## src/rtl/alu_seq_muldiv.sv

```systemverilog
// alu_seq_muldiv: iterative signed multiply / divide / modulo unit for the G1Mul, G1Div and G1Mod ops.
// Latency: a fixed 34 cycles from the accepting edge to done, for every opcode. Throughput is one op per 36 cycles.
// Backpressure: none. start is sampled only while idle. busy marks the window where requests are dropped.
//
// Ports:
//   clk, rst_n              rising-edge clock, asynchronous active-low reset
//   start                   request strobe (accepted only in IDLE)
//   reg1, reg2              signed operands A (multiplicand/dividend), B (multiplier/divisor)
//   operation               4'b0010 mul, 4'b0011 div, 4'b0100 mod; any other value is illegal
//   busy                    high from the cycle after acceptance until done falls
//   done                    one-cycle pulse when result/flags update
//   result, z/n/v/c_flag    registered result and flags, held until the next done
module alu_seq_muldiv (
  input  logic        clk,
  input  logic        rst_n,
  input  logic        start,
  input  logic [31:0] reg1,
  input  logic [31:0] reg2,
  input  logic [3:0]  operation,
  output logic        busy,
  output logic        done,
  output logic [31:0] result,
  output logic        z_flag,
  output logic        n_flag,
  output logic        v_flag,
  output logic        c_flag
);

  localparam logic [3:0] OP_MUL = 4'b0010;
  localparam logic [3:0] OP_DIV = 4'b0011;
  localparam logic [3:0] OP_MOD = 4'b0100;

  typedef enum logic [2:0] {S_IDLE, S_PREP, S_CALC, S_FIX, S_DONE} state_t;

  state_t      r_state;
  logic [31:0] r_a, r_b;
  logic [3:0]  r_op;
  logic        r_sa, r_sb;
  logic [31:0] r_absa, r_absb;
  logic        r_dz, r_ill;
  logic [5:0]  r_cnt;
  // Shared datapath: MUL uses {r_hi,r_lo} as product/multiplier shift register,
  // DIV/MOD use r_hi as partial remainder and r_lo as dividend/quotient.
  logic [31:0] r_hi, r_lo;
  logic        r_busy, r_done;
  logic [31:0] r_result;
  logic        r_z, r_n, r_v, r_c;

  logic        w_is_mul, w_is_div, w_is_mod;
  logic [31:0] w_absa, w_absb;
  logic [32:0] w_madd;
  logic [31:0] w_dshift, w_dsub;
  logic        w_ge;
  logic        w_pneg;
  logic [63:0] w_sprod;
  logic [31:0] w_quo, w_rem;
  logic [31:0] w_res;
  logic        w_v, w_c;

  assign w_is_mul = (r_op == OP_MUL);
  assign w_is_div = (r_op == OP_DIV);
  assign w_is_mod = (r_op == OP_MOD);

  // Two's-complement negate: |0x80000000| wraps to 0x80000000, which is the
  // correct unsigned magnitude.
  assign w_absa = r_a[31] ? (~r_a + 32'd1) : r_a;
  assign w_absb = r_b[31] ? (~r_b + 32'd1) : r_b;

  // Shift-add step: add the multiplicand into the high half when the current
  // multiplier bit is set. The whole pair then shifts right by one.
  assign w_madd = {1'b0, r_hi} + (r_lo[0] ? {1'b0, r_absa} : 33'd0);

  // Restoring-division step. The remainder stays below |B| <= 2^31, so bit 31
  // of r_hi is always zero. The shifted value therefore fits in 32 bits.
  assign w_dshift = {r_hi[30:0], r_lo[31]};
  assign w_ge     = (w_dshift >= r_absb);
  assign w_dsub   = w_dshift - r_absb;

  assign w_pneg  = r_sa ^ r_sb;
  assign w_sprod = w_pneg ? (~{r_hi, r_lo} + 64'd1) : {r_hi, r_lo};
  assign w_quo   = w_pneg ? (~r_lo + 32'd1) : r_lo;
  assign w_rem   = r_sa ? (~r_hi + 32'd1) : r_hi;

  always_comb begin
    w_res = 32'd0;
    w_v   = 1'b0;
    w_c   = 1'b0;
    if (r_dz || r_ill) begin
      w_res = 32'd0;
    end else if (w_is_mul) begin
      w_res = w_sprod[31:0];
      w_v   = (w_sprod[63:31] != {33{w_sprod[31]}});
      w_c   = |r_hi;
    end else if (w_is_div) begin
      w_res = w_quo;
      // Only a positive quotient of magnitude 2^31 can leave the range, which happens for MIN / -1.
      w_v   = ~w_pneg & r_lo[31];
    end else begin
      w_res = w_rem;
    end
  end

  always_ff @(posedge clk or negedge rst_n) begin
    if (!rst_n) begin
      r_state  <= S_IDLE;
      r_a      <= 32'd0;
      r_b      <= 32'd0;
      r_op     <= 4'd0;
      r_sa     <= 1'b0;
      r_sb     <= 1'b0;
      r_absa   <= 32'd0;
      r_absb   <= 32'd0;
      r_dz     <= 1'b0;
      r_ill    <= 1'b0;
      r_cnt    <= 6'd0;
      r_hi     <= 32'd0;
      r_lo     <= 32'd0;
      r_busy   <= 1'b0;
      r_done   <= 1'b0;
      r_result <= 32'd0;
      r_z      <= 1'b0;
      r_n      <= 1'b0;
      r_v      <= 1'b0;
      r_c      <= 1'b0;
    end else begin
      case (r_state)
        S_IDLE: begin
          r_done <= 1'b0;
          if (start) begin
            r_a     <= reg1;
            r_b     <= reg2;
            r_op    <= operation;
            r_busy  <= 1'b1;
            r_state <= S_PREP;
          end
        end
        S_PREP: begin
          r_sa    <= r_a[31];
          r_sb    <= r_b[31];
          r_absa  <= w_absa;
          r_absb  <= w_absb;
          r_dz    <= (r_b == 32'd0) && (w_is_div || w_is_mod);
          r_ill   <= !(w_is_mul || w_is_div || w_is_mod);
          r_cnt   <= 6'd0;
          r_hi    <= 32'd0;
          r_lo    <= w_is_mul ? w_absb : w_absa;
          r_state <= S_CALC;
        end
        S_CALC: begin
          if (w_is_mul) begin
            {r_hi, r_lo} <= {w_madd, r_lo[31:1]};
          end else if (w_ge) begin
            r_hi <= w_dsub;
            r_lo <= {r_lo[30:0], 1'b1};
          end else begin
            r_hi <= w_dshift;
            r_lo <= {r_lo[30:0], 1'b0};
          end
          r_cnt <= r_cnt + 6'd1;
          if (r_cnt == 6'd31) r_state <= S_FIX;
        end
        S_FIX: begin
          r_result <= w_res;
          r_z      <= (w_res == 32'd0);
          r_n      <= w_res[31];
          r_v      <= w_v;
          r_c      <= w_c;
          r_done   <= 1'b1;
          r_state  <= S_DONE;
        end
        S_DONE: begin
          r_done  <= 1'b0;
          r_busy  <= 1'b0;
          r_state <= S_IDLE;
        end
        default: r_state <= S_IDLE;
      endcase
    end
  end

  assign busy   = r_busy;
  assign done   = r_done;
  assign result = r_result;
  assign z_flag = r_z;
  assign n_flag = r_n;
  assign v_flag = r_v;
  assign c_flag = r_c;

endmodule
```

## config.mk

```make
export PLATFORM = asap7
export DESIGN_NAME = alu_seq_muldiv
export DESIGN_NICKNAME = d
export VERILOG_FILES = /design/src/rtl/alu_seq_muldiv.sv
export SDC_FILE = /design/constraint.sdc
export NUM_CORES = 1
export LEC_CHECK = 0
export ABC_AREA = 1
export BUFFER_PORTS_ARGS = -buffer_cell BUFx4_ASAP7_75t_R
export CAP_MARGIN = 5
export CORE_MARGIN = 1.2
export CORE_UTILIZATION = 60
export CORNER = TC
export DETAILED_ROUTE_END_ITERATION = 8
export PLACE_DENSITY = 0.8
export SYNTH_ARGS = -nofsm -noshare
export SYNTH_HDL_FRONTEND = slang
export SYNTH_SLANG_ARGS = --single-unit
```

## constraint.sdc

```tcl
# times in ps, capacitances in fF
create_clock -name clk -period 520 [get_ports clk]
set_input_delay 104 -clock clk [delete_from_list [all_inputs] [get_ports clk]]
set_output_delay 104 -clock clk [all_outputs]
set_load 2 [all_outputs]
```

## asap7_excerpts/config.mk

```make
# From asap7/config.mk (excerpt)
# A value set with ?= is a default, which the design's own settings replace.
export DONT_USE_CELLS          = *x1p*_ASAP7* *xp*_ASAP7*
export DONT_USE_CELLS          += SDF* ICG*
export MIN_ROUTING_LAYER       ?= M2
export MIN_CLK_ROUTING_LAYER   ?= M4
export MAX_ROUTING_LAYER       ?= M7
```

## asap7_excerpts/tech.lef

```lef
# From asap7/lef/asap7_tech_1x_201209.lef (excerpt)
LAYER M1
  TYPE ROUTING ;
  DIRECTION VERTICAL ;
  PITCH 0.036 ;
  WIDTH 0.018 ;
END M1
LAYER M2
  TYPE ROUTING ;
  DIRECTION HORIZONTAL ;
  WIDTH 0.018 ;
  PITCH 0.045 0.036 ;
END M2
LAYER M3
  TYPE ROUTING ;
  DIRECTION VERTICAL ;
  PITCH 0.036 ;
  WIDTH 0.018 ;
END M3
LAYER M4
  TYPE ROUTING ;
  DIRECTION HORIZONTAL ;
  PITCH 0.048 ;
  WIDTH 0.024 ;
END M4
LAYER M5
  TYPE ROUTING ;
  DIRECTION VERTICAL ;
  PITCH 0.048 ;
  WIDTH 0.024 ;
END M5
LAYER M6
  TYPE ROUTING ;
  DIRECTION HORIZONTAL ;
  PITCH 0.064 ;
  WIDTH 0.032 ;
END M6
LAYER M7
  TYPE ROUTING ;
  DIRECTION VERTICAL ;
  PITCH 0.064 ;
  WIDTH 0.032 ;
  TYPE ROUTING ;
  DIRECTION VERTICAL ;
END M7
# From asap7/lef/asap7sc7p5t_28_R_1x_220121a.lef (excerpt)
SITE asap7sc7p5t
  CLASS CORE ;
  SIZE 0.054 BY 0.270 ;
END asap7sc7p5t
```

## asap7_excerpts/setRC.tcl

```tcl
# From asap7/setRC.tcl (excerpt)
# Resistance in kohm and capacitance in fF, per um of wire. Final timing uses extracted values instead.
set_layer_rc -layer M2 -resistance 4.62311E-02 -capacitance 1.84542E-01
set_layer_rc -layer M3 -resistance 3.63251E-02 -capacitance 1.53955E-01
set_layer_rc -layer M4 -resistance 2.03083E-02 -capacitance 1.89434E-01
set_layer_rc -layer M5 -resistance 1.93005E-02 -capacitance 1.71593E-01
set_layer_rc -layer M6 -resistance 1.18619E-02 -capacitance 1.76146E-01
set_layer_rc -layer M7 -resistance 1.25311E-02 -capacitance 1.47030E-01
set_wire_rc -signal -resistance 3.23151E-02 -capacitance 1.73323E-01
set_wire_rc -clock -resistance 5.13971E-02 -capacitance 1.44549E-01
```

## asap7_excerpts/cells.lib

```liberty
/* An excerpt, not the whole library; the values are those that the flow read. It holds, for a
   selection of cell families, the type with the most total area after synthesis (run 1). It also
   covers part of the worst setup path after synthesis (run 1). Delay tables are given for some arcs
   of that path, cut to the rows and columns near its slews and loads. Of an arc's conditions, only
   those that set its delay on the path are kept. The other tables are samples, cut to their first
   index points. Units and nominal conditions, the same in each file, are given once. Other cells,
   attributes and tables are omitted. */
/* asap7/lib/NLDM/asap7sc7p5t_AO_RVT_TT_nldm_211120.lib.gz */
library (asap7sc7p5t_AO_RVT_TT_nldm_211120) {
  delay_model : table_lookup;
  capacitive_load_unit (1,ff);
  leakage_power_unit : "1pW";
  time_unit : "1ps";
  voltage_unit : "1V";
  input_threshold_pct_fall : 50;
  input_threshold_pct_rise : 50;
  nom_temperature : 25;
  nom_voltage : 0.7;
  output_threshold_pct_fall : 50;
  output_threshold_pct_rise : 50;
  slew_lower_threshold_pct_fall : 10;
  slew_lower_threshold_pct_rise : 10;
  slew_upper_threshold_pct_fall : 90;
  slew_upper_threshold_pct_rise : 90;
  operating_conditions (PVT_0P7V_25C) {
    process : 1;
    temperature : 25;
    voltage : 0.7;
  }
  lu_table_template (delay_template_7x7_x1) {
    variable_1 : input_net_transition;
    variable_2 : total_output_net_capacitance;
  }
  cell (AO21x1_ASAP7_75t_R) {
    area : 0.08748;
    leakage_power () {
      value : 121.333;
    }
    pin (Y) {
      direction : output;
      function : "(A1 * A2) + (B)";
    }
    pin (A1) {
      direction : input;
      capacitance : 0.556025;
    }
    pin (A2) {
      direction : input;
      capacitance : 0.57002;
    }
    pin (B) {
      direction : input;
      capacitance : 0.570737;
    }
  }
  cell (AOI21x1_ASAP7_75t_R) {
    area : 0.11664;
    pin (Y) {
      direction : output;
      function : "(!A1 * !B) + (!A2 * !B)";
      timing () {
        related_pin : "A1";
        timing_sense : negative_unate;
        timing_type : combinational;
        cell_fall (delay_template_7x7_x1) {
          index_1 ("80, 160");
          index_2 ("1.44, 2.88");
          values ( \
            "25.2465, 32.6864", \
            "32.806, 42.8356" \
          );
        }
      }
    }
    pin (A1) {
      direction : input;
      capacitance : 1.11252;
    }
    pin (A2) {
      direction : input;
      capacitance : 0.963289;
    }
    pin (B) {
      direction : input;
      capacitance : 1.13437;
    }
  }
}
/* asap7/lib/NLDM/asap7sc7p5t_INVBUF_RVT_TT_nldm_220122.lib.gz */
library (asap7sc7p5t_INVBUF_RVT_TT_nldm_211120) {
  lu_table_template (delay_template_7x7_x1) {
    variable_1 : input_net_transition;
    variable_2 : total_output_net_capacitance;
  }
  cell (INVx1_ASAP7_75t_R) {
    area : 0.04374;
    pin (Y) {
      direction : output;
      function : "!A";
      timing () {
        related_pin : "A";
        timing_sense : negative_unate;
        timing_type : combinational;
        cell_rise (delay_template_7x7_x1) {
          index_1 ("10, 20, 40");
          index_2 ("5.76, 11.52");
          values ( \
            "28.738, 51.4415", \
            "32.4575, 55.0418", \
            "39.9619, 62.513" \
          );
        }
      }
    }
    pin (A) {
      direction : input;
      capacitance : 0.619928;
    }
  }
}
/* asap7/lib/NLDM/asap7sc7p5t_OA_RVT_TT_nldm_211120.lib.gz */
library (asap7sc7p5t_OA_RVT_TT_nldm_211120) {
  lu_table_template (delay_template_7x7_x1) {
    variable_1 : input_net_transition;
    variable_2 : total_output_net_capacitance;
  }
  cell (OAI21x1_ASAP7_75t_R) {
    area : 0.11664;
    pin (Y) {
      direction : output;
      function : "(!A1 * !A2) + (!B)";
      timing () {
        related_pin : "A2";
        timing_sense : negative_unate;
        timing_type : combinational;
        cell_rise (delay_template_7x7_x1) {
          index_1 ("5, 10, 20, 40, 80");
          index_2 ("0.72, 1.44, 2.88, 5.76");
          values ( \
            "10.3322, 13.1683, 18.7966, 29.9517", \
            "11.6909, 14.5349, 20.1832, 31.3675", \
            "14.1583, 17.2087, 22.8561, 34.0502", \
            "17.7709, 21.4119, 27.9083, 39.3948", \
            "22.9054, 27.3503, 35.5232, 49.1045" \
          );
        }
      }
    }
    pin (A1) {
      direction : input;
      capacitance : 1.1124;
    }
    pin (A2) {
      direction : input;
      capacitance : 0.952497;
    }
    pin (B) {
      direction : input;
      capacitance : 1.25069;
    }
  }
}
/* asap7/lib/NLDM/asap7sc7p5t_SEQ_RVT_TT_nldm_220123.lib */
library (asap7sc7p5t_SEQ_RVT_TT_nldm_220123) {
  lu_table_template (delay_template_7x7) {
    variable_1 : input_net_transition;
    variable_2 : total_output_net_capacitance;
  }
  power_lut_template (passive_power_template_7x1) {
    variable_1 : input_transition_time;
  }
  cell (DFFASRHQNx1_ASAP7_75t_R) {
    area : 0.37908;
    leakage_power () {
      value : 288.555;
    }
    pin (QN) {
      direction : output;
      function : "IQN";
      timing () {
        related_pin : "CLK";
        timing_sense : non_unate;
        timing_type : rising_edge;
        cell_fall (delay_template_7x7) {
          index_1 ("5, 10");
          index_2 ("0.72, 1.44, 2.88");
          values ( \
            "52.3163, 58.133, 67.2161", \
            "54.0278, 59.8579, 68.9454" \
          );
        }
      }
    }
    pin (CLK) {
      direction : input;
      capacitance : 0.462899;
      internal_power () {
        when : "(!D * !RESETN * !SETN * !QN)";
        rise_power (passive_power_template_7x1) {
          index_1 ("5, 10, 20");
          values ( \
            "0.267014, 0.264108, 0.259228" \
          );
        }
      }
    }
    pin (D) {
      direction : input;
      capacitance : 0.561679;
    }
    pin (RESETN) {
      direction : input;
      capacitance : 0.73979;
    }
    pin (SETN) {
      direction : input;
      capacitance : 1.07945;
    }
    ff (IQN,IQNN) {
      clear : "!SETN";
      clocked_on : "CLK";
      next_state : "!D";
      preset : "!RESETN";
    }
  }
}
/* asap7/lib/NLDM/asap7sc7p5t_SIMPLE_RVT_TT_nldm_211120.lib.gz */
library (asap7sc7p5t_SIMPLE_RVT_TT_nldm_211120) {
  lu_table_template (delay_template_7x7_x1) {
    variable_1 : input_net_transition;
    variable_2 : total_output_net_capacitance;
  }
  power_lut_template (power_template_7x7_x1) {
    variable_1 : input_transition_time;
    variable_2 : total_output_net_capacitance;
  }
  cell (NAND2x1_ASAP7_75t_R) {
    area : 0.08748;
    leakage_power () {
      value : 91.2355;
    }
    pin (Y) {
      direction : output;
      function : "(!A) + (!B)";
    }
    pin (A) {
      direction : input;
      capacitance : 0.990183;
    }
    pin (B) {
      direction : input;
      capacitance : 0.990331;
    }
  }
  cell (NOR2x1_ASAP7_75t_R) {
    area : 0.08748;
    leakage_power () {
      value : 82.0628;
    }
    pin (Y) {
      direction : output;
      function : "(!A * !B)";
      timing () {
        related_pin : "B";
        timing_sense : negative_unate;
        timing_type : combinational;
        cell_fall (delay_template_7x7_x1) {
          index_1 ("10, 20");
          index_2 ("0.72, 1.44");
          values ( \
            "9.06089, 11.5417", \
            "11.6821, 14.8341" \
          );
        }
      }
      internal_power () {
        related_pin : "B";
        rise_power (power_template_7x7_x1) {
          index_1 ("5, 10");
          index_2 ("0.72, 1.44, 2.88");
          values ( \
            "0.228081, 0.232551, 0.235763", \
            "0.22085, 0.227728, 0.229636" \
          );
        }
      }
    }
    pin (A) {
      direction : input;
      capacitance : 1.00136;
    }
    pin (B) {
      direction : input;
      capacitance : 1.01718;
    }
  }
  cell (OR2x2_ASAP7_75t_R) {
    area : 0.08748;
    pin (Y) {
      direction : output;
      function : "(A) + (B)";
      timing () {
        related_pin : "B";
        timing_sense : positive_unate;
        timing_type : combinational;
        cell_fall (delay_template_7x7_x1) {
          index_1 ("20, 40");
          index_2 ("1.44, 2.88");
          values ( \
            "27.3217, 30.7461", \
            "33.2661, 36.7419" \
          );
        }
      }
    }
    pin (A) {
      direction : input;
      capacitance : 0.506717;
    }
    pin (B) {
      direction : input;
      capacitance : 0.520764;
    }
  }
  cell (XOR2x2_ASAP7_75t_R) {
    area : 0.16038;
    pin (Y) {
      direction : output;
      function : "(A * !B) + (!A * B)";
      timing () {
        related_pin : "A";
        timing_sense : negative_unate;
        timing_type : combinational;
        when : "B";
        cell_fall (delay_template_7x7_x1) {
          index_1 ("10, 20, 40");
          index_2 ("1.44, 2.88");
          values ( \
            "27.7236, 30.7287", \
            "30.4971, 33.4898", \
            "34.4458, 37.431" \
          );
        }
      }
    }
    pin (A) {
      direction : input;
      capacitance : 0.920837;
    }
    pin (B) {
      direction : input;
      capacitance : 0.972031;
    }
  }
}
```

# [After elaboration in Yosys (flattened, before gate mapping)]
# Index checks and enable logic that the tools add are counted.
[classes] n_addsub=8 mul=0 div_mod_pow=0 n_lt_le_gt_ge=1 n_eq_ne=11 n_shift=0 n_mux=28 n_bitwise=8 reduce_logical=17
[op_table] cell="32-bit 2-to-1 mux" count=12
[op_table] cell="32-bit by 1-bit adder with 32-bit output (second input constant)" count=4
[op_table] cell="32-bit NOT" count=4
[op_table] cell="32-bit one-hot mux with 2 select lines" count=2
[op_table] cell="64-bit by 1-bit adder with 64-bit output (second input constant)" count=1
[op_table] cell="32-bit logical NOT" count=2
[op_table] cell="64-bit 2-to-1 mux" count=1
[op_table] cell="64-bit NOT" count=1
[op_table] cell="32-bit by 32-bit adder with 33-bit output" count=1
[op_table] cell="32-bit >= comparator" count=1
[op_table] cell="32-bit inequality test" count=1
[op_table] cell="32-bit OR reduction" count=1
[op_table] cell="32-bit subtractor" count=1
[op_table] cell="3-bit one-hot mux with 4 select lines" count=1
[op_table] cell="6-bit one-hot mux with 2 select lines" count=1
[op_table] cell="4-bit by 2-bit equality test with 1-bit output (second input constant)" count=2
[op_table] cell="1-bit 2-to-1 mux" count=7
[op_table] cell="6-bit by 1-bit adder with 6-bit output (second input constant)" count=1
[op_table] cell="3-bit by 2-bit equality test with 1-bit output (second input constant)" count=2
[op_table] cell="6-bit by 5-bit equality test with 1-bit output (second input constant)" count=1
[op_table] cell="3-bit 2-to-1 mux" count=2
[op_table] cell="2-bit AND reduction" count=3
[op_table] cell="2-bit nonzero test" count=3
[op_table] cell="4-bit by 3-bit equality test with 1-bit output (second input constant)" count=1
[op_table] cell="12 further kinds" count=17
[word_totals] register_bits=247 latchBits=0 ram_bits=0 romBits=0 inputBits=71 word_cells=93 mem_count=0

# [Logic depth before layout (Yosys ltp)]
# Gate-level depths: netlist (run 1).
[logic_depth] ltp_word=7 mapped_depth=17 ltp_nobuf=16

# [Worst setup path after synthesis (run 1)]
# OpenSTA, ideal clock, no wires.
[synth_path] path_type="reg-to-reg" startpoint="register r_hi[0]" endpoint="register r_hi[19]" arrival_time_ps=412.7 required_time_ps=491.7 slack_ps=79.0 stages_incl_launch_ff=15 n_path_buf=1 synth_period_minus_slack_ps=441.0 cell_sequence="DFFASRHQNx1 -> BUFx3 -> INVx1 -> AND2x2 -> INVx1 -> FAx1 -> AOI21x1 -> OAI21x1 -> AOI21x1 -> OR2x2 -> OAI21x1 -> XOR2x2 -> NOR2x1 -> NOR2x1 -> OAI21x1"
[synth_via] elab_chain_cells=4
[synth_lines] item="from (decl)" line_no="44" text="logic [31:0] r_hi, r_lo;"
[synth_lines] item="from (signal assigned)" line_no="151" text="{r_hi, r_lo} <= {w_madd, r_lo[31:1]};"
[synth_lines] item="from (signal assigned)" line_no="153" text="r_hi <= w_dsub;"
[synth_lines] item="from (signal assigned)" line_no="156" text="r_hi <= w_dshift;"
[synth_lines] item="32-bit subtractor or 32-bit >= comparator (tied branches)" line_no="77, 76"
[synth_lines] item="32-bit 2-to-1 mux" line_no="152" text="end else if (w_ge) begin"
[synth_lines] item="32-bit 2-to-1 mux *" line_no="150" text="if (w_is_mul) begin"
[synth_lines] item="32-bit one-hot mux with 2 select lines *" line_no="126" text="case (r_state)"
# Mark *: on every way between the ends. The rest lies on a longest branch, timed or not.
# A chain may end at the register's enable or synchronous reset.

# [Final worst setup path (run 1)]
[layout_path] startpoint="register r_hi[0]" endpoint="register r_z (netlist: z_flag)"
[layout_via] elab_chain_cells=7
[layout_lines] item="32-bit NOT" line_no="82" text="assign w_rem = r_sa ? (~r_hi + 32'd1) : r_hi;"
[layout_lines] item="32-bit by 1-bit adder with 32-bit output" line_no="82"
[layout_lines] item="32-bit 2-to-1 mux *" line_no="82"
[layout_lines] item="32-bit 2-to-1 mux *" line_no="94" text="end else if (w_is_div) begin"
[layout_lines] item="32-bit 2-to-1 mux *" line_no="90" text="end else if (w_is_mul) begin"
[layout_lines] item="32-bit 2-to-1 mux *" line_no="88" text="if (r_dz || r_ill) begin"
[layout_lines] item="32-bit logical NOT *" line_no="164" text="r_z <= (w_res == 32'd0);"
[layout_lines] item="to (signal assigned)" line_no="164"
[layout_lines] item="to (decl)" line_no="47" text="logic r_z, r_n, r_v, r_c;"
# Marked as above.

# [The excerpt's cells in the synthesized netlist (run 1)]
[synth_cells_by_type] lib_cell="DFFASRHQNx1" count=246 area_um2=93.254
[synth_cells_by_type] lib_cell="NOR2x1" count=404 area_um2=35.342
[synth_cells_by_type] lib_cell="AO21x1" count=370 area_um2=32.368
[synth_cells_by_type] lib_cell="NAND2x1" count=346 area_um2=30.268
[synth_cells_by_type] lib_cell="OAI21x1" count=224 area_um2=26.127
[synth_cells_by_type] lib_cell="AOI21x1" count=211 area_um2=24.611
[synth_cells_by_type] lib_cell="XOR2x2" count=101 area_um2=16.198
[synth_cells_by_type] lib_cell="INVx1" count=363 area_um2=15.878
[synth_cells_by_type] lib_cell="OR2x2" count=16 area_um2=1.400
[synth_cells_by_type] lib_cell="other types (31)" count=842 area_um2=86.664
[synth_cells_by_type] lib_cell="all cells" count=3123 area_um2=362.109

# [Slew, load and delay along the worst setup path after synthesis (run 1)]
# OpenSTA, ideal clock, no wires.
[synth_launch] path_type="reg-to-reg" launch_clock_arrival_ps=0.0
[synth_path_arcs] lib_cell="DFFASRHQNx1" arc="CLK to QN" edge_in_out="rise to fall" input_transition_ps=0.0 fanout=2 load_fF=2.63 cell_delay_ps=63.9 t_out_ps=63.9
[synth_path_arcs] lib_cell="BUFx3" arc="A to Y" edge_in_out="fall to fall" input_transition_ps=36.3 fanout=7 load_fF=5.61 cell_delay_ps=33.0 t_out_ps=96.9
[synth_path_arcs] lib_cell="INVx1" arc="A to Y" edge_in_out="fall to rise" input_transition_ps=17.8 fanout=8 load_fF=6.75 cell_delay_ps=35.5 t_out_ps=132.4
[synth_path_arcs] lib_cell="AND2x2" arc="A to Y" edge_in_out="rise to rise" input_transition_ps=61.4 fanout=3 load_fF=2.16 cell_delay_ps=31.8 t_out_ps=164.2
[synth_path_arcs] lib_cell="INVx1" arc="A to Y" edge_in_out="rise to fall" input_transition_ps=16.0 fanout=1 load_fF=2.00 cell_delay_ps=14.0 t_out_ps=178.2
[synth_path_arcs] lib_cell="FAx1" arc="B to CON" edge_in_out="fall to rise" input_transition_ps=16.9 fanout=4 load_fF=3.54 cell_delay_ps=46.6 t_out_ps=224.8
[synth_path_arcs] lib_cell="AOI21x1" arc="A1 to Y" edge_in_out="rise to fall" input_transition_ps=81.1 fanout=3 load_fF=2.50 cell_delay_ps=30.8 t_out_ps=255.7
[synth_path_arcs] lib_cell="OAI21x1" arc="A2 to Y" edge_in_out="fall to rise" input_transition_ps=36.1 fanout=4 load_fF=3.79 cell_delay_ps=30.5 t_out_ps=286.2
[synth_path_arcs] lib_cell="AOI21x1" arc="A2 to Y" edge_in_out="rise to fall" input_transition_ps=42.8 fanout=3 load_fF=2.08 cell_delay_ps=19.4 t_out_ps=305.7
[synth_path_arcs] lib_cell="OR2x2" arc="B to Y" edge_in_out="fall to fall" input_transition_ps=23.3 fanout=2 load_fF=1.97 cell_delay_ps=29.6 t_out_ps=335.2
[synth_path_arcs] lib_cell="OAI21x1" arc="A2 to Y" edge_in_out="fall to rise" input_transition_ps=13.1 fanout=1 load_fF=0.84 cell_delay_ps=12.9 t_out_ps=348.2
[synth_path_arcs] lib_cell="XOR2x2" arc="A to Y" edge_in_out="rise to fall" input_transition_ps=17.6 fanout=1 load_fF=1.01 cell_delay_ps=28.9 t_out_ps=377.1
[synth_path_arcs] lib_cell="NOR2x1" arc="B to Y" edge_in_out="fall to rise" input_transition_ps=10.5 fanout=1 load_fF=1.02 cell_delay_ps=11.1 t_out_ps=388.2
[synth_path_arcs] lib_cell="NOR2x1" arc="B to Y" edge_in_out="rise to fall" input_transition_ps=18.3 fanout=1 load_fF=0.95 cell_delay_ps=12.2 t_out_ps=400.4
[synth_path_arcs] lib_cell="OAI21x1" arc="A2 to Y" edge_in_out="fall to rise" input_transition_ps=14.9 fanout=1 load_fF=0.56 cell_delay_ps=12.3 t_out_ps=412.7
[synth_capture] arrival_time_ps=412.7 required_time_ps=491.7 slack_ps=79.0

==> results summary, run 1 <==
The power density of the placed cells is 17200 mW/mm². The share of flip-flops with an asynchronous set or reset is 100%. The global router's overall resource usage is 15.3%.

The congestion estimate from routability-driven global placement came to 0.665. The measured slew at the worst slew-check pin is 241 ps. The peak per-stage delay on the critical path is 99 ps. The horizontal extent of the die came out at 27.0 µm. The number of buffers added for setup after CTS is 0.

The worst setup path is launched from a flop. The initial utilization of the core area, before any placement, comes to 60.8%. Once routing completed, OpenROAD measured the worst setup slack at 33.7 ps. The post-route M2 wirelength is 3.06 mm.

The die is 27.0 µm tall. Setup violations remaining at the end of the flow were counted as 0. The flow ran to the end, and the final reports show no timing, DRC or antenna violations. The clock sink total is 246. The worst setup slack for register-to-register paths is 34 ps. The CTS clock-pin slew for the worst setup and hold paths came out at 18 ps. For this run, the detailed router's first-pass iteration total came to 4. The routed design has 9.52 mm of wire. The worst setup path is of the reg2reg kind.

The data arrival time of the worst path came out at 552 ps. Entering global routing, the biggest net connects 74 pins. The number of CTS-inserted buffers is 16. The cell sitting at the root of the clock tree is a BUFx8. The die covers 727 µm².

The largest clock skew in the final design came out at 11.3 ps. Setup total negative slack on the finished layout was measured at 0 ps. Synthesis produced 3123 cells. The growth of design area from synthesis to finish is 7.83%. Setup repair after global routing left no endpoint under its margin. The master of the slowest instance on the critical path is DFFASRHQNx1.

The worst pin sits at a relative slew slack of 24.7%. The per-instance average area after synthesis is 0.116 µm². The cell area after synthesis is 362 µm². The source-to-sink clock delay at the later pin of the worst-skew pair came out at 90 ps. After detailed routing, the M4 layer carries 1.43 mm of wire. The total instance count after detailed placement came out at 3571.

After synthesis, the cell types taking the most area are DFFASRHQNx1 26%, NOR2x1 9.8%, AO21x1 8.9%. In the routed design, unresolved DRC markers number 0. The detailed-route vias per instance came out at 7.99. The number of hold buffers added after CTS came out at 0. The clock period minus worst slack is 486 ps. The static leakage came out at 0.285 µW. The final critical path takes up 93.5% of the cycle. Summed over all nets, the half-perimeter wirelength after detailed placement is 7.85 mm.

The count of cells resized by post-cts repair came out at 0. The number of ports placed on the die boundary is 109. The share of layout cells above drive strength 1 is 20.9%. The via count of the first global-routing pass came out at 25255.

The kind of path behind the tightest hold check is in2async. The family with the most delay on the worst path is simple AND/OR/NAND/NOR gates. The standard cell core area is 596 µm².

Before CTS, the worst setup slack after placement is 43.8 ps. The biggest area consumer among synthesized cells is DFFASRHQNx1. The summed area of non-filler cells in the final layout came out at 390 µm². TritonCTS built the clock tree. The share of the yosys chip area belonging to registers is 25.8%. The clock passes through at most 3 buffers. By instance count, the cell type seen most on the critical path is NAND2x1. The number of library cell types mapped by synthesis is 40.

The number of hold violations in the final report was 0. For this block, the initial DRC count from the detailed router was 603. The most numerous cell in the Yosys netlist is NOR2x1. The max-slew violation total from the final report is 0. The max capacitance violation total came out at 0.

The floorplan has 90 rows. The number of warnings reported in the yosys synthesis log is 1. The number of flip-flops and latches in the synthesized netlist is 246. The number of standard cells in the layout, taps in and fillers out came out at 3597. The repair_antennas step left the layout with diodes totalling 0.

The peak clock frequency supported by timing is 2060 MHz. The dominant synthesized flop cell is DFFASRHQNx1. The signal on the critical path passes through NAND2x1, NOR2x2, NAND2x1, NOR2x2, NOR2x1, INVx1, NAND2x1, XOR2x2, NOR2x1, OAI21x1, NAND2x1, NOR2x1, NAND3x1, OAI21x1. The portion of synthesized cell area occupied by the leading cell type is 25.8%. The vias after detailed routing is 28723. The largest fanout of any net on the critical path is 8. The first-pass GRT wire length came out at 14.2 mm. The amount of wire on M3 after detailed routing came out at 4.68 mm.

The maximum level of the CTS H-tree came out at 1. The combined buffer and inverter count along the critical path is 1. By count the netlist is led by 404 x NOR2x1, 370 x AO21x1, 363 x INVx1, 346 x NAND2x1, 246 x DFFASRHQNx1. For this run, the post-layout net count is 3482. The critical path endpoint category is a flop. The data required time of the worst path came out at 586 ps.

The number of port buffers came out at 108. The placed instance area came out at 384 µm². The detailed-route wire length per cell is 2.65 µm. The remaining global-route overflow is 0. The worst supply voltage drop on vdd is 7.06 mV.

The number of nets with antenna violations after detailed routing is 0.
routing by layer:
metal  global-route usage, %  vias up  part of all wire [%]
M3                      31.9     2484                    49
M6                         0        0                     0
M7                         0        -                     0
M4                      4.06      284                    15
M2                      35.0    15508                    32
M5                      3.51        0                   3.7
M1                         -    10447                     -
sequential cells by signal, summed over array words and instances (netlist names):
name / count
r_dz: 1
r_b: 32
z_flag: 1
v_flag: 1
r_ill: 1
result: 32
done: 1
r_absa: 32
r_lo: 32
r_a: 32
r_sa: 1
r_state: 3
r_hi: 32
r_op: 4
busy: 1
r_sb: 1
c_flag: 1
r_absb: 32
r_cnt: 6
worst paths after layout:
kind,from,depth (start not counted),end
setup / recovery,r_hi[0],14,z_flag
hold / removal,rst_n,1,r_op[0]
setup reg to reg,r_hi[0],14,z_flag
hold reg to reg,result[3],1,result[3]
max in group asynchronous,rst_n,2,r_hi[25]
min in group clk,reg2[5],2,r_b[5]
logic make-up after synthesis:
group	Yosys count	share of synthesized area, %
compound gates	970	28.2
buf+inv	539	8.10
fa+ha+maj	3	0.149
simple gates	1202	30.6
flops	246	25.8
other cells	1	0.0121
xor+xnor	162	7.20
final cells by class:
type | instances | area (µm²)
multi-input cells | 2337 | 239
fillers | 3207 | 205
flip-flops and latches | 246 | 93.3
repair buffers | 190 | 19.0
inverters | 372 | 16.5
tie cells | 246 | 10.8
clock buffers | 20 | 5.47
well taps | 180 | 5.25
clock inverters | 6 | 0.758
power by group:
group          internal [µW]  leakage [µW]  switching [µW]
sequential               882        0.0406             312
clock                    227       0.00915             214
combinational           2110         0.236            2990
cells in the final DEF, fill, tap and decap left out, types with 107 or more instances in the layout:
cell,netlist,final
AND2x2,176,176
AND3x1,112,112
AO21x1,370,370
AOI21x1,211,211
BUFx4,1,107
DFFASRHQNx1,246,246
INVx1,363,358
NAND2x1,346,346
NOR2x1,404,404
OA21x2,117,117
OAI21x1,224,224
TIEHIx1,1,246
metrics by stage:
stage | hold slack (ps) | total power, µW | utilization, %
final | 10.7 | 6730 | 65.5
after global routing | 10.7 | 6920 | 65.5
after CTS | 17.2 | 6660 | 65.5
after detailed placement | 56.7 | 6220 | 64.5
after global placement | 56.2 | 6150 | 64.5
after floorplan | 54.1 | 5530 | -
worst register-to-register path: cells and delay by family (launching register included):
family	cells	stage delay [ps]
buffers and inverters	1	19
AOI/OAI and AO/OA	2	41
DFF	1	99
and+or+nand+nor	10	281
xor gates and xnor gates	1	25
No activity file was read; power rests on OpenSTA's default activity.
==> run 2: changes to the inputs <==
--- a/config.mk
+++ b/config.mk
@@ -9,10 +9,10 @@
 export BUFFER_PORTS_ARGS = -buffer_cell BUFx4_ASAP7_75t_R
 export CAP_MARGIN = 5
 export CORE_MARGIN = 1.2
-export CORE_UTILIZATION = 60
+export CORE_UTILIZATION = 30
 export CORNER = TC
+export CTS_BUF_LIST = BUFx4_ASAP7_75t_R
 export DETAILED_ROUTE_END_ITERATION = 8
-export PLACE_DENSITY = 0.8
 export SYNTH_ARGS = -nofsm -noshare
 export SYNTH_HDL_FRONTEND = slang
 export SYNTH_SLANG_ARGS = --single-unit
==> constraint.sdc (replaced) <==
# times in ps, capacitances in fF
create_clock -name clk -period 535 [get_ports clk]
set_input_delay 107 -clock clk [delete_from_list [all_inputs] [get_ports clk]]
set_output_delay 107 -clock clk [all_outputs]
set_load 2 [all_outputs]
==> run 2 against run 1 <==
  * Sequential cell count unchanged
  * Worst setup slack improved by 15 ps
  * Global-route usage decreased by 6.4 points
  * Die area grew 90%
  * Clock power decreased by 1%
  * Clock-buffer cell count increased by 41
  * Fmax barely moved
  * First-iteration DRC count fell by 1.7%
  * Core utilization fell by 32 points
  * Register-to-register slack improved by 15 ps
  * Critical path type unchanged
  * Highest routed layer unchanged
==> results summary, run 2 (synthesis results as in run 1) <==
Outcome: finished clean (unchanged). The peak per-stage delay on the critical path was 104 ps (was 99 ps). The vertical extent of the die came to 37.1 µm (was 27.0 µm).

The family with the most delay on the worst path is compound AO/OA/AOI/OAI gates (was simple AND/OR/NAND/NOR gates). The total iterations of the first detailed-routing run is 4 (unchanged). The die outline area was 0.00138 mm² (was 727 µm²). Worst-path cell chain: INVx1, AO21x1, NAND2x1, NOR2x1, AOI21x1, OAI21x1, AOI21x1, NOR2x1, NAND2x1, OAI21x1, AND2x2, NOR2x1, NOR2x1, OAI21x1 (was NAND2x1, NOR2x2, NAND2x1, NOR2x2, NOR2x1, INVx1, NAND2x1, XOR2x2, NOR2x1, OAI21x1, NAND2x1, NOR2x1, NAND3x1, OAI21x1). The peak clock frequency supported by timing was 2060 MHz (about the same). The combined buffer and inverter count along the critical path was 1 (unchanged). The most common cell after layout, fill and taps aside is NOR2x1 (unchanged). The sum of internal, switching and leakage power is 6580 µW (was 6730 µW). The final-report setup violation count came out at 0 (unchanged). The end point of the critical path is r_hi[24] (was z_flag). The share of layout cells above drive strength 1 is 22.2% (was 20.9%). The number of CTS-inserted buffers came out at 46 (was 16).

The clock tree from TritonCTS is done (unchanged). The count of antenna diodes in the layout was 0 (unchanged). The measured slew at the worst slew-check pin is 255 ps (was 241 ps).

The clock period minus worst slack was 486 ps (about the same). The relative slew slack came out at 20.4% (was 24.7%). The worst setup slack for register-to-register paths was 49 ps (was 34 ps). The placer's final routability congestion estimate came to 0.640 (was 0.665). The detailed-route wire length per cell is 2.78 µm (was 2.65 µm).

The kind of critical path is reg2reg (unchanged). The final total negative setup slack came to 0 ps (unchanged). The number of core rows came out at 128 (was 90). The count of nets after finishing is 3514 (was 3482).

The power density of the placed cells came out at 16600 mW/mm² (was 17200 mW/mm²). The global router's overall resource usage is 8.89% (was 15.3%). The growth of design area from synthesis to finish is 9.37% (was 7.83%). Commonest cells after routing, fill and taps aside: 404 x NOR2x1, 370 x AO21x1, 358 x INVx1, 346 x NAND2x1 (unchanged). The count of cells resized by post-cts repair is 0 (unchanged).

The detailed-route wire length is 10.6 mm (was 9.52 mm). The startpoint class of the critical path was a flop (unchanged). The critical path endpoint category was a flop (unchanged). The max capacitance violation total is 0 (unchanged). The static leakage is 0.285 µW (about the same). The timing startpoint of the critical path is r_hi[5] (was r_hi[0]). The vias after detailed routing was 28594 (was 28723).

The root cell of the clock tree is BUFx4 (was BUFx8). The number of cells traversed by the worst register-to-register path is 14 (unchanged). The source-to-sink clock delay at the later pin of the worst-skew pair came out at 106 ps (was 90 ps).

The data required time of the worst path is 611 ps (was 586 ps). The count of cell instances traversed by the critical path came out at 14 (unchanged). The half-perimeter wire length after placement came to 8.60 mm (was 7.85 mm). The start of the worst register-to-register path is r_hi[5] (was r_hi[0]). The data arrival time of the worst path was 563 ps (was 552 ps). The number of nets with antenna violations after detailed routing came out at 0 (unchanged). The maximum level of the CTS H-tree was 2 (was 1).

The largest fanout of any net on the critical path is 11 (was 8). The share of the clock period used by the worst path after layout is 90.9% (was 93.5%). The number of remaining DRC errors is 0 (unchanged).

The via count of the first global-routing pass is 23990 (was 25255). The max-slew violation total from the final report is 0 (unchanged). The number of ports placed on the die boundary is 109 (unchanged).

The number of hold violations in the final report is 0 (unchanged). The master of the slowest instance on the critical path is DFFASRHQNx1 (unchanged). The horizontal extent of the die came out at 37.1 µm (was 27.0 µm). The number of port buffers came to 108 (unchanged). The worst supply voltage drop on vdd is 8.25 mV (was 7.06 mV). The pin count of the biggest net entering global routing came out at 67 (was 74). The least setup slack across all paths after layout was 48.7 ps (was 33.7 ps). The remaining global-route overflow was 0 (unchanged). The starting density of the core is 30.2% (was 60.8%). The first-pass GRT wire length came out at 15.1 mm (was 14.2 mm).

The clock sink total was 246 (unchanged). The share of the core filled with cells came out at 33.1% (was 65.5%). The kind of path behind the tightest hold check is in2async (unchanged).

The deepest clock path buffer count came out at 3 (unchanged). The CTS clock-pin slew for the worst setup and hold paths came out at 17 ps (was 18 ps). The standard cell core area came out at 0.00120 mm² (was 596 µm²). The cell repeated most along the worst path was NOR2x1 (was NAND2x1).

The DRC violation total after the first TritonRoute iteration came out at 593 (was 603). Setup repair after global routing missed its margin: no (unchanged). The detailed-route vias per instance came out at 7.54 (was 7.99).

The largest clock skew in the final design came to 8.78 ps (was 11.3 ps). The total of fill cells in the finished design is 5898 (was 3207). The capture instance of the worst register-to-register path is r_hi[24] (was z_flag). The worst setup timing slack at the placement stage came to 68.7 ps (was 43.8 ps).
[run 2: worst min-delay path by stage]
stage,start,end,slack [ps],cells after the start
after global placement,r_ill,r_ill,57,1
after global routing,rst_n,r_cnt[2],8,2
final,rst_n,r_cnt[2],20,2
after floorplan,r_ill,r_ill,54,1
after CTS,rst_n,r_cnt[1],2,1
after detailed placement,result[27],result[27],57,1
[run 2: per-layer routing]
layer  vias up  global-route usage, %  routed length (µm)
M3        1669                   18.4                5220
M2       16228                   21.4                4150
M7           -                      0                   0
M6           0                      0                   0
M4         162                   1.96                 980
M1       10535                      -                   -
M5           0                   1.30                 203
[run 2: where the power goes]
group          leakage [µW]  switching [µW]  internal [µW]
registers            0.0406             313            857
clock network       0.00841             224            211
logic                 0.236            2920           2050
[run 2: area by class of cell]
| type | count | area, µm² | share of cell area (%) |
|---|---|---|---|
| multi-input cells | 2337 | 239 | 60.5 |
| flip-flops and latches | 246 | 93.3 | 23.5 |
| repair buffers | 192 | 19.3 | 4.87 |
| inverters | 372 | 16.5 | 4.16 |
| tie cells | 246 | 10.8 | 2.72 |
| well taps | 321 | 9.36 | 2.36 |
| clock buffers | 61 | 6.23 | 1.57 |
| clock inverters | 19 | 1.20 | 0.302 |
[run 2: metrics by stage]
step / instance area, µm² / cells / hold WS (ps)
final: 396 / 3794 / 19.5
after global routing: 396 / 3794 / 7.88
after CTS: 396 / 3793 / 1.78
after detailed placement: 389 / 3713 / 57.0
after global placement: 389 / 3713 / 56.7
after floorplan: 373 / 3368 / 54.1
[run 2: what timing repair did]
item                                   in CTS  in global routing
hold buffers                                0                  1
endpoints found under the hold margin       0                  4
setup buffers                               0                  0
==> run 3: changes to the inputs <==
--- a/config.mk
+++ b/config.mk
@@ -13,6 +13,7 @@
 export CORNER = TC
 export CTS_BUF_LIST = BUFx4_ASAP7_75t_R
 export DETAILED_ROUTE_END_ITERATION = 8
+export RECOVER_POWER = 25
 export SYNTH_ARGS = -nofsm -noshare
 export SYNTH_HDL_FRONTEND = slang
 export SYNTH_SLANG_ARGS = --single-unit
==> constraint.sdc (replaced) <==
# times in ps, capacitances in fF
create_clock -name clk -period 490 [get_ports clk]
set_input_delay 98 -clock clk [delete_from_list [all_inputs] [get_ports clk]]
set_output_delay 98 -clock clk [all_outputs]
set_load 2 [all_outputs]
==> run 3 against run 2 <==
  * Via count down 0.49%
  * Cell count up 1.0%
  * Global-route usage up 0.071 points
  * Sequential cell count unchanged
  * Non-clock buffer count up 39
  * Die area unchanged
  * Worst setup slack worse by 32 ps
  * The flow now finishes with violations (max-slew violations)
  * Wire length about the same
  * Largest cell class unchanged
  * Sequential share of layout area down 0.20 points
  * Critical path depth unchanged
  * Combinational power up 11%
  * Core utilization up 0.29 points
==> results summary, run 3 (synthesis results as in run 1) <==
The number of ports placed on the die boundary is 109 (unchanged). The detailed-route vias per instance came to 7.43 (was 7.54). The global router's overall resource usage came out at 8.96% (was 8.89%). The largest clock skew in the final design is 9.70 ps (was 8.78 ps). The largest fanout of any net on the critical path came out at 8 (was 11). The count of nets after finishing is 3554 (was 3514).

The relative slew slack came out at -41.0% (was 20.4%). Worst-path cell chain: NAND2x1, NOR2x2, NAND2x1, NOR2x2, NOR2x1, NOR2x1, XOR2x2, XOR2x2, NOR2x1, NAND2x1, NOR2x1, NAND2x1, OAI21x1, NAND2x1 (was INVx1, AO21x1, NAND2x1, NOR2x1, AOI21x1, OAI21x1, AOI21x1, NOR2x1, NAND2x1, OAI21x1, AND2x2, NOR2x1, NOR2x1, OAI21x1). The data required time of the worst path came out at 577 ps (was 611 ps). The start of the worst register-to-register path is r_hi[0] (was r_hi[5]). The vias after detailed routing came out at 28453 (was 28594). The CTS clock-pin slew for the worst setup and hold paths was 20 ps (was 17 ps).

The share of the clock period used by the worst path after layout is 96.6% (was 90.9%). The total iterations of the first detailed-routing run is 5 (was 4). The root cell of the clock tree was BUFx4 (unchanged).

The combined buffer and inverter count along the critical path is 0 (was 1). The number of port buffers came out at 108 (unchanged). The detailed-route wire length per cell came out at 2.76 µm (was 2.78 µm). The most common cell after layout, fill and taps aside is NOR2x1 (unchanged). The maximum level of the CTS H-tree came out at 2 (unchanged). The peak clock frequency supported by timing is 2110 MHz (was 2060 MHz).

The number of core rows came out at 128 (unchanged). The worst supply voltage drop on vdd came out at 6.32 mV (was 8.25 mV). The master of the slowest instance on the critical path is DFFASRHQNx1 (unchanged).

The via count of the first global-routing pass was 24500 (was 23990). The placed instance area is 392 µm² (was 389 µm²). The final-report setup violation count is 0 (unchanged). The max capacitance violation total is 0 (unchanged).

The capture instance of the worst register-to-register path is v_flag (was r_hi[24]). The number of nets with antenna violations after detailed routing is 0 (unchanged). The placer's final routability congestion estimate came out at 0.635 (was 0.640). Outcome: finished, violations left (was finished clean). The cell repeated most along the worst path is NAND2x1 (was NOR2x1).

The count of antenna diodes in the layout came out at 0 (unchanged). The deepest clock path buffer count came out at 3 (unchanged). The kind of critical path is reg2reg (unchanged). The startpoint class of the critical path is a flop (unchanged). The worst setup slack for register-to-register paths is 17 ps (was 49 ps). The remaining global-route overflow came out at 0 (unchanged). The kind of path behind the tightest hold check is in2reg (was in2async). The end point of the critical path is v_flag (was r_hi[24]).

The vertical extent of the die came out at 37.1 µm (unchanged). The source-to-sink clock delay at the later pin of the worst-skew pair came out at 107 ps (was 106 ps). The horizontal extent of the die came out at 37.1 µm (unchanged). The growth of design area from synthesis to finish came to 10.3% (was 9.37%). The starting density of the core is 30.2% (unchanged). The number of CTS-inserted buffers came out at 47 (was 46).

The max-slew violation total from the final report came out at 155 (was 0). The number of standard cells in the layout, taps in and fillers out is 3832 (was 3794). The share of layout cells above drive strength 1 was 23.0% (was 22.2%). The summed area of non-filler cells in the final layout is 399 µm² (was 396 µm²). The count of cell instances traversed by the critical path is 14 (unchanged). The die outline area came to 0.00138 mm² (unchanged). The critical path endpoint category was a flop (unchanged). The final total negative setup slack came out at 0 ps (unchanged). The checks that failed: max-slew violations.

The sum of internal, switching and leakage power is 7250 µW (was 6580 µW). The register area is 93.3 µm² (unchanged). The half-perimeter wire length after placement came out at 8.67 mm (was 8.60 mm). The least setup slack across all paths after layout was 16.5 ps (was 48.7 ps).

The detailed-route wire length is 10.6 mm (about the same). Setup repair after global routing missed its margin: no (unchanged). The clock period minus worst slack came out at 473 ps (was 486 ps). The data arrival time of the worst path is 561 ps (was 563 ps). The static leakage was 0.290 µW (was 0.285 µW).

The standard cell core area came out at 0.00120 mm² (unchanged). The first-pass GRT wire length is 15.3 mm (was 15.1 mm). The count of cells resized by post-cts repair came to 0 (unchanged). The DRC violation total after the first TritonRoute iteration came to 596 (was 593). The power density of the placed cells is 18200 mW/mm² (was 16600 mW/mm²). The worst setup timing slack at the placement stage is 30.2 ps (was 68.7 ps). The pin count of the biggest net entering global routing is 88 (was 67). The clock sink total came out at 246 (unchanged). The area occupied by multi-input gates was 239 µm² (unchanged). The peak per-stage delay on the critical path came out at 99 ps (was 104 ps).

The timing startpoint of the critical path was r_hi[0] (was r_hi[5]). Commonest cells after routing, fill and taps aside: 404 x NOR2x1, 370 x AO21x1, 358 x INVx1, 346 x NAND2x1 (unchanged). The total of fill cells in the finished design came out at 5869 (was 5898). The number of remaining DRC errors came out at 0 (unchanged). The family with the most delay on the worst path is simple AND/OR/NAND/NOR gates (was compound AO/OA/AOI/OAI gates).

The measured slew at the worst slew-check pin was 451 ps (was 255 ps). The clock tree from TritonCTS was done (unchanged). The number of hold violations in the final report is 0 (unchanged). The total instance count after detailed placement came out at 3750 (was 3713). The number of cells traversed by the worst register-to-register path came to 14 (unchanged).
[run 3: changes by cell type in the layout (fill, tap and decap cells not counted), moves of 2 or more]
cell,previous run,this run
BUFx3,70,102
INVx2,30,23
BUFx2,1,7
BUFx4,168,172
BUFx6f,12,14
INVx3,1,3
[run 3: area by class of cell]
cell class                 count  share of cell area, %
sequential                   246                   23.3
multi-input combinational   2337                   59.9
tap                          321                   2.34
timing repair buffer         231                   5.66
clock buffer                  65                   1.66
tie                          246                   2.69
inverter                     372                   4.13
clock inverter                14                  0.230
[run 3: how the worst min path moves through the flow]
stage	from	endpoint	slack (ps)	cells past startpoint
CTS	rst_n	r_lo[15]	2	2
finish	reg1[24]	r_a[24]	19	2
floorplan	r_ill	r_ill	54	1
detailed placement	r_ill	r_ill	57	1
global placement	r_ill	r_ill	56	1
global route	reg1[24]	r_a[24]	6	2
[run 3: power breakdown]
| part | switching, µW | internal (µW) | total (µW) |
|---|---|---|---|
| Clock | 242 | 243 | 484 |
| Combinational | 3240 | 2290 | 5520 |
| Sequential | 307 | 936 | 1240 |
[run 3: worst register-to-register path, stage delays in order, from the launching register on]
cell and delay (ps):
DFFASRHQNx1 99, NAND2x1 65, NOR2x2 42, NAND2x1 50, NOR2x2 31, NOR2x1 16, NOR2x1 15, XOR2x2 29
XOR2x2 33, NOR2x1 11, NAND2x1 13, NOR2x1 14, NAND2x1 14, OAI21x1 11, NAND2x1 11
[run 3: what timing repair did]
item	CTS	global route
setup buffers	0	0
endpoints found under the hold margin	29	6
hold buffers	2	1
[run 3: metrics by stage]
stage / hold WS, ps / util, %
after global routing: 6.43 / 33.3
after detailed placement: 56.5 / 32.7
after CTS: 1.94 / 33.4
final: 19.4 / 33.3
after floorplan: 54.1 / -
after global placement: 56.2 / 32.7
[run 3: metal layers]
| metal | GRT usage [%] | wire, µm | up-vias |
|---|---|---|---|
| M7 | 0 | 0 | - |
| M3 | 18.2 | 5170 | 1694 |
| M2 | 21.9 | 4180 | 15981 |
| M5 | 1.40 | 216 | 2 |
| M1 | - | - | 10609 |
| M6 | 0 | 0 | 0 |
| M4 | 1.93 | 990 | 167 |
